--- src/rtl/seg_pkg.sv ---
// Shared definitions for the multiplexed 7-segment scan controller:
// blank segment pattern, scan FSM states and the all-off digit-enable helper.
package seg_pkg;

    localparam logic [6:0] SEG_BLANK  = 7'h7F;
    localparam int         MAX_DIGITS = 8;

    typedef enum logic {
        GUARD = 1'b0,
        DRIVE = 1'b1
    } state_t;

    // All-off enable pattern, full MAX_DIGITS width; callers truncate.
    function automatic logic [MAX_DIGITS-1:0] digit_off(input bit active_low);
        return active_low ? {MAX_DIGITS{1'b1}} : {MAX_DIGITS{1'b0}};
    endfunction

endpackage

--- src/rtl/seg_scan_ctrl_segdisplay.sv ---
// Hex nibble to active-low 7-segment pattern ({g,f,e,d,c,b,a}, 0 = lit).
// Purely combinational; the scan controller registers the result.
module SegDisplay (
    input  logic [3:0] i_nibble,
    output logic [6:0] o_seg
);

    always_comb begin
        o_seg = 7'h7F;
        case (i_nibble)
            4'h0: o_seg = 7'b1000000;
            4'h1: o_seg = 7'b1111001;
            4'h2: o_seg = 7'b0100100;
            4'h3: o_seg = 7'b0110000;
            4'h4: o_seg = 7'b0011001;
            4'h5: o_seg = 7'b0010010;
            4'h6: o_seg = 7'b0000010;
            4'h7: o_seg = 7'b1111000;
            4'h8: o_seg = 7'b0000000;
            4'h9: o_seg = 7'b0010000;
            4'hA: o_seg = 7'b0001000;
            4'hB: o_seg = 7'b0000011;
            4'hC: o_seg = 7'b1000110;
            4'hD: o_seg = 7'b0100001;
            4'hE: o_seg = 7'b0000110;
            4'hF: o_seg = 7'b0001110;
            default: o_seg = 7'h7F;
        endcase
    end

endmodule

--- src/rtl/seg_scan_ctrl.sv ---
// Time-multiplexed scan controller: GUARD (all dark) then DRIVE per digit,
// with a one-deep pending load buffer committed only at frame boundaries.
module seg_scan_ctrl
    import seg_pkg::*;
#(
    parameter int NUM_DIGITS       = 4,
    parameter int REFRESH_DIV      = 50000,
    parameter int GUARD_CYCLES     = 16,
    parameter bit DIGIT_ACTIVE_LOW = 1'b1
) (
    input  logic                    clk,
    input  logic                    rst_n,
    input  logic                    load_valid,
    output logic                    load_ready,
    input  logic [4*NUM_DIGITS-1:0] load_data,
    input  logic [NUM_DIGITS-1:0]   blank_mask,
    output logic [6:0]              seg_out,
    output logic [NUM_DIGITS-1:0]   digit_en,
    output logic                    frame_done
);

    localparam int CNT_MAX = (REFRESH_DIV > GUARD_CYCLES) ? REFRESH_DIV : GUARD_CYCLES;
    localparam int CNT_W   = (CNT_MAX > 1) ? $clog2(CNT_MAX) : 1;
    localparam int IDX_W   = (NUM_DIGITS > 1) ? $clog2(NUM_DIGITS) : 1;

    localparam logic [CNT_W-1:0] DRV_LAST = CNT_W'(REFRESH_DIV - 1);
    localparam logic [CNT_W-1:0] GRD_LAST = CNT_W'(GUARD_CYCLES - 1);
    localparam logic [IDX_W-1:0] IDX_LAST = IDX_W'(NUM_DIGITS - 1);
    localparam logic [NUM_DIGITS-1:0] EN_OFF = NUM_DIGITS'(digit_off(DIGIT_ACTIVE_LOW));

    state_t                  r_state;
    logic [CNT_W-1:0]        r_cnt;
    logic [IDX_W-1:0]        r_idx;

    logic [4*NUM_DIGITS-1:0] r_disp;
    logic [4*NUM_DIGITS-1:0] r_pend;
    logic                    r_pend_valid;
    logic                    r_masked;
    logic [6:0]              r_seg;
    logic [NUM_DIGITS-1:0]   r_en;
    logic                    r_fd;

    state_t                  w_state_nxt;
    logic [CNT_W-1:0]        w_cnt_nxt;
    logic [IDX_W-1:0]        w_idx_nxt;
    logic                    w_guard_end;
    logic                    w_slot_end;
    logic                    w_wrap;
    logic                    w_accept;
    logic                    w_masked_nxt;
    logic [6:0]              w_seg_nxt;
    logic [NUM_DIGITS-1:0]   w_en_nxt;
    logic                    w_fd_nxt;
    logic [NUM_DIGITS-1:0]   w_onehot;
    logic [3:0]              w_nibble;
    logic [6:0]              w_dec;

    assign w_nibble = r_disp[{r_idx, 2'b00} +: 4];
    assign w_onehot = NUM_DIGITS'(1) << r_idx;
    assign w_accept = load_valid && !r_pend_valid;

    SegDisplay u_dec (
        .i_nibble (w_nibble),
        .o_seg    (w_dec)
    );

    always_ff @(posedge clk or negedge rst_n) begin
        if (!rst_n) begin
            r_state <= GUARD;
            r_cnt   <= '0;
            r_idx   <= '0;
        end else begin
            r_state <= w_state_nxt;
            r_cnt   <= w_cnt_nxt;
            r_idx   <= w_idx_nxt;
        end
    end

    // Terminal-count compares reset the counter, so it never wraps on its own.
    always_comb begin
        w_state_nxt = r_state;
        w_cnt_nxt   = r_cnt + 1'b1;
        w_idx_nxt   = r_idx;
        w_guard_end = (r_state == GUARD) && (r_cnt == GRD_LAST);
        w_slot_end  = (r_state == DRIVE) && (r_cnt == DRV_LAST);
        w_wrap      = w_slot_end && (r_idx == IDX_LAST);
        if (w_guard_end) begin
            w_state_nxt = DRIVE;
            w_cnt_nxt   = '0;
        end else if (w_slot_end) begin
            w_state_nxt = GUARD;
            w_cnt_nxt   = '0;
            w_idx_nxt   = w_wrap ? '0 : r_idx + 1'b1;
        end
    end

    // Outputs are computed from next-state values so that segments and
    // enables switch on the same edge as the phase change.
    always_comb begin
        w_masked_nxt = r_masked;
        w_seg_nxt    = SEG_BLANK;
        w_en_nxt     = EN_OFF;
        if (w_guard_end)
            w_masked_nxt = blank_mask[r_idx];
        if ((w_state_nxt == DRIVE) && !w_masked_nxt) begin
            w_seg_nxt = w_dec;
            w_en_nxt  = DIGIT_ACTIVE_LOW ? ~w_onehot : w_onehot;
        end
        w_fd_nxt = (w_state_nxt == DRIVE) && (w_cnt_nxt == DRV_LAST) &&
                   (w_idx_nxt == IDX_LAST);
    end

    always_ff @(posedge clk or negedge rst_n) begin
        if (!rst_n) begin
            r_disp       <= '0;
            r_pend       <= '0;
            r_pend_valid <= 1'b0;
            r_masked     <= 1'b0;
            r_seg        <= SEG_BLANK;
            r_en         <= EN_OFF;
            r_fd         <= 1'b0;
        end else begin
            // A commit needs pend_valid, an accept needs it clear: never both.
            if (w_wrap && r_pend_valid) begin
                r_disp       <= r_pend;
                r_pend_valid <= 1'b0;
            end else if (w_accept) begin
                r_pend       <= load_data;
                r_pend_valid <= 1'b1;
            end
            r_masked <= w_masked_nxt;
            r_seg    <= w_seg_nxt;
            r_en     <= w_en_nxt;
            r_fd     <= w_fd_nxt;
        end
    end

    assign load_ready = !r_pend_valid;
    assign seg_out    = r_seg;
    assign digit_en   = r_en;
    assign frame_done = r_fd;

endmodule

--- config.mk ---
export PLATFORM = asap7
export DESIGN_NAME = seg_scan_ctrl
export DESIGN_NICKNAME = d
export VERILOG_FILES = /design/src/rtl/seg_pkg.sv /design/src/rtl/seg_scan_ctrl_segdisplay.sv /design/src/rtl/seg_scan_ctrl.sv
export SDC_FILE = /design/constraint.sdc
export NUM_CORES = 1
export LEC_CHECK = 0
export BUFFER_PORTS_ARGS = -buffer_cell BUFx2_ASAP7_75t_R
export CAP_MARGIN = 5
export CORE_MARGIN = 1
export CORE_UTILIZATION = 50
export CORNER = BC
export CTS_CLUSTER_DIAMETER = 20
export DETAILED_ROUTE_END_ITERATION = 10
export MAX_ROUTING_LAYER = M5
export PLACE_DENSITY = 0.8
export SYNTH_ARGS = -nofsm -noshare
export SYNTH_HDL_FRONTEND = slang
export SYNTH_SLANG_ARGS = --single-unit
--- constraint.sdc ---
# times in ps, capacitances in fF
create_clock -name clk -period 450 [get_ports clk]
set_clock_uncertainty 5 [all_clocks]
set_input_delay 67.5 -clock clk [delete_from_list [all_inputs] [get_ports clk]]
set_output_delay 67.5 -clock clk [all_outputs]
set_load 2 [all_outputs]
==> flow_summary.toml <==
[finish]
area_delta_synth_final_pct = 16.1
design_area_um2 = 55.2
fillers = 485
utilization = 0.601
fin_nets = 429
drive_gt1_frac = 0.317
diodes = 0

[detailed_routing]
via_per_inst = 6.07
avgRoutedWirePerCell_um = 1.52
ant_nets = 0
vias = 2913
drc = 0
routed_wl_um = 729
first_pass_iters = 3
drtIter0Drc = 86

[power]
power_density_nw_per_um2 = 6010
power.leakage_nw = 27.2
vdd_drop_max_v = 0.00162

[synthesis]
ys_seq_elements = 65
ys.flop_type = "DFFASRHQNx1"
syn_area_per_cell_um2 = 0.154
syn-cell-area_um2 = 47.6
synth_area_leaders = "DFFASRHQNx1 (52%), NOR2x1 (4.6%), AND2x2 (4.2%)"
syn_inst = 309
synth_top_area_frac = 0.518
ys_async_sr_fraction = 1.00
yosysUniqueCellTypes = 31
yosysSeqAreaShare = 0.518
ys_warn_count = 1
yosysTopAreaCell = "DFFASRHQNx1"

[floorplan]
die_y_um = 11.8
rows = 35
chipWidth_um = 11.8
start_util = 0.518
dieArea_um2 = 138
core-area_um2 = 91.9
ios = 36

[timing]
relSlewSlack = 0.247
slew_viol_final = 0
fin_crit_sh = 0.634
hold_ws_ps = 26.8
worst_pin_slew_ps = 241
rsz0062_at_grt = "no"
fmax_ghz = 3.51
setup_tns_ps = 0
fin_ws_ps = 165
min_period_ps = 285
setup_violations = 0
hold_viol_final = 0

[clocking]
root_buffer = "BUFx2"
clk_pin_slew_ps = 24
cts_resized = 0
clock_sink_count = 65
clk_path_buf_depth = 2
tritoncts = "built"
cts_htree_levels = 3
numCtsBuffers = 9
postCtsSetupBuffers = 0
clk_latency_ps = 46
ctsHoldBuffers = 0

[setup_path]
crit_path_start_kind = "flip-flop"
path_class = "flip-flop to flip-flop"
arrival_ps = 312
worstPathRequired_ps = 476
endpoint_kind = "flip-flop"
crit_fanout = 21

[placed_design]
pre_cts_ws_ps = 175
dp_hpwl_um = 530
post_dp_cell_area_um2 = 53.9
place_congestion = 0.655
io_buffers = 35

[status]
status = "completed"

[global_routing]
first_global_vias = 2772
grt_max_degree = 66
track_usage = 0.0902
grt.overflow.total = 0
grt_pass1_wl_um = 1240

[min_path]
hp-class = "input pin to flip-flop"

[flow_run]
max-cap-violations = 0
[flip-flops by register name (all words and copies together), names as in the netlist]
signal,flops
r_cnt,16
r_state,1
r_pend_valid,1
r_disp,16
frame_done,1
seg_out,7
r_masked,1
r_pend,16
digit_en,4
r_idx,2
[per-stage QoR]
| stage | total power, W | cells |
|---|---|---|
| floorplan | 0.000190 | 373 |
| global placement | 0.000201 | 465 |
| detailed placement | 0.000202 | 465 |
| CTS | 0.000333 | 480 |
| global route | 0.000343 | 480 |
| finish | 0.000332 | 480 |
[area by class of cell]
class                           count  area [µm²]  area share
Multi-Input combinational cell    197        20.3       0.368
Inverter                           33        1.44      0.0261
Clock buffer                       13        1.21      0.0219
Tie cell                           65        2.84      0.0515
Clock inverter                      2       0.146     0.00264
Tap cell                           70        2.04      0.0370
Timing Repair Buffer               35        2.55      0.0462
Sequential cell                    65        24.6       0.446
[per-layer routing]
metal / routed length, µm / GRT usage / share of wire
M3: 341 / 0.129 / 0.47
M2: 301 / 0.163 / 0.41
M4: 60 / 0.0205 / 0.082
M7: 0 / - / 0
M5: 25 / 0.0293 / 0.034
M6: 0 / - / 0
[where the power goes]
part	switching [W]	leakage [nW]	total, W	internal [W]
clock	0.0000754	0.957	0.000135	0.0000593
combinational	0.0000173	19.1	0.0000318	0.0000145
sequential	0.00000729	7.18	0.000165	0.000158
[worst max-delay path, cell delays in order (launching register included)]
cell         delay, ps
DFFASRHQNx1         56
OR2x2               27
OR5x1               41
OR5x1               39
NOR2x1              64
OA21x2              31
[cells in the final DEF, fill, tap and decap left out, types with 2 or more instances in the layout]
cell	n
AND2x2	23
AND3x1	5
AND4x1	3
AO21x1	21
AO32x1	2
AOI21x1	12
BUFx2	46
DFFASRHQNx1	65
INVx1	33
INVx3	2
NAND2x1	18
NAND3x1	2
NOR2x1	25
NOR3x1	2
OA211x2	9
OA21x2	12
OAI21x1	7
OR2x2	10
OR3x1	9
OR3x2	7
OR4x1	4
OR5x1	6
TIEHIx1	65
XNOR2x2	6
XOR2x2	8
[cells by family (layout without fill, tap and decap cells)]
family / after synthesis / in the layout / share of synthesized area
AOI/OAI and AO/OA: 65 / 65 / 0.146
buffers and inverters: 46 / 83 / 0.0533
adders and majority gates: 1 / 1 / 0.00276
and+or+nand+nor: 117 / 117 / 0.231
DFF: 65 / 65 / 0.518
other: 1 / 65 / 0.000920
xor gates and xnor gates: 14 / 14 / 0.0472
[path summary, 6_finish.rpt]
kind                                             from                      to  slack (ps)  cells past startpoint
worst max register to register     r_cnt[8]$_DFF_PN0_  r_disp[13]$_DFFE_PN0P_         165                      5
max in group asynchronous                       rst_n    seg_out[4]$_DFF_PN1_         299                      1
worst min register to register  r_pend[4]$_DFFE_PN0P_   r_disp[4]$_DFFE_PN0P_          35                      1
worst max-delay path               r_cnt[8]$_DFF_PN0_  r_disp[13]$_DFFE_PN0P_         165                      5
worst min-delay path                    load_data[10]  r_pend[10]$_DFFE_PN0P_          27                      2
min in group asynchronous                       rst_n      r_cnt[2]$_DFF_PN0_          54                      1
[synth_stat cells (all sizes together), types with 3 or more instances]
library cell  count
AND3              6
NAND2            18
AND4              3
OR3              16
AO21             21
XNOR2             6
OA211             9
BUF              13
OAI21             7
DFFASRHQN        65
OR2              10
NOR2             26
OR4               4
INV              33
AOI21            12
AND2             23
OA21             12
OR5               6
XOR2              8
No activity file was read; power rests on OpenSTA's default activity.
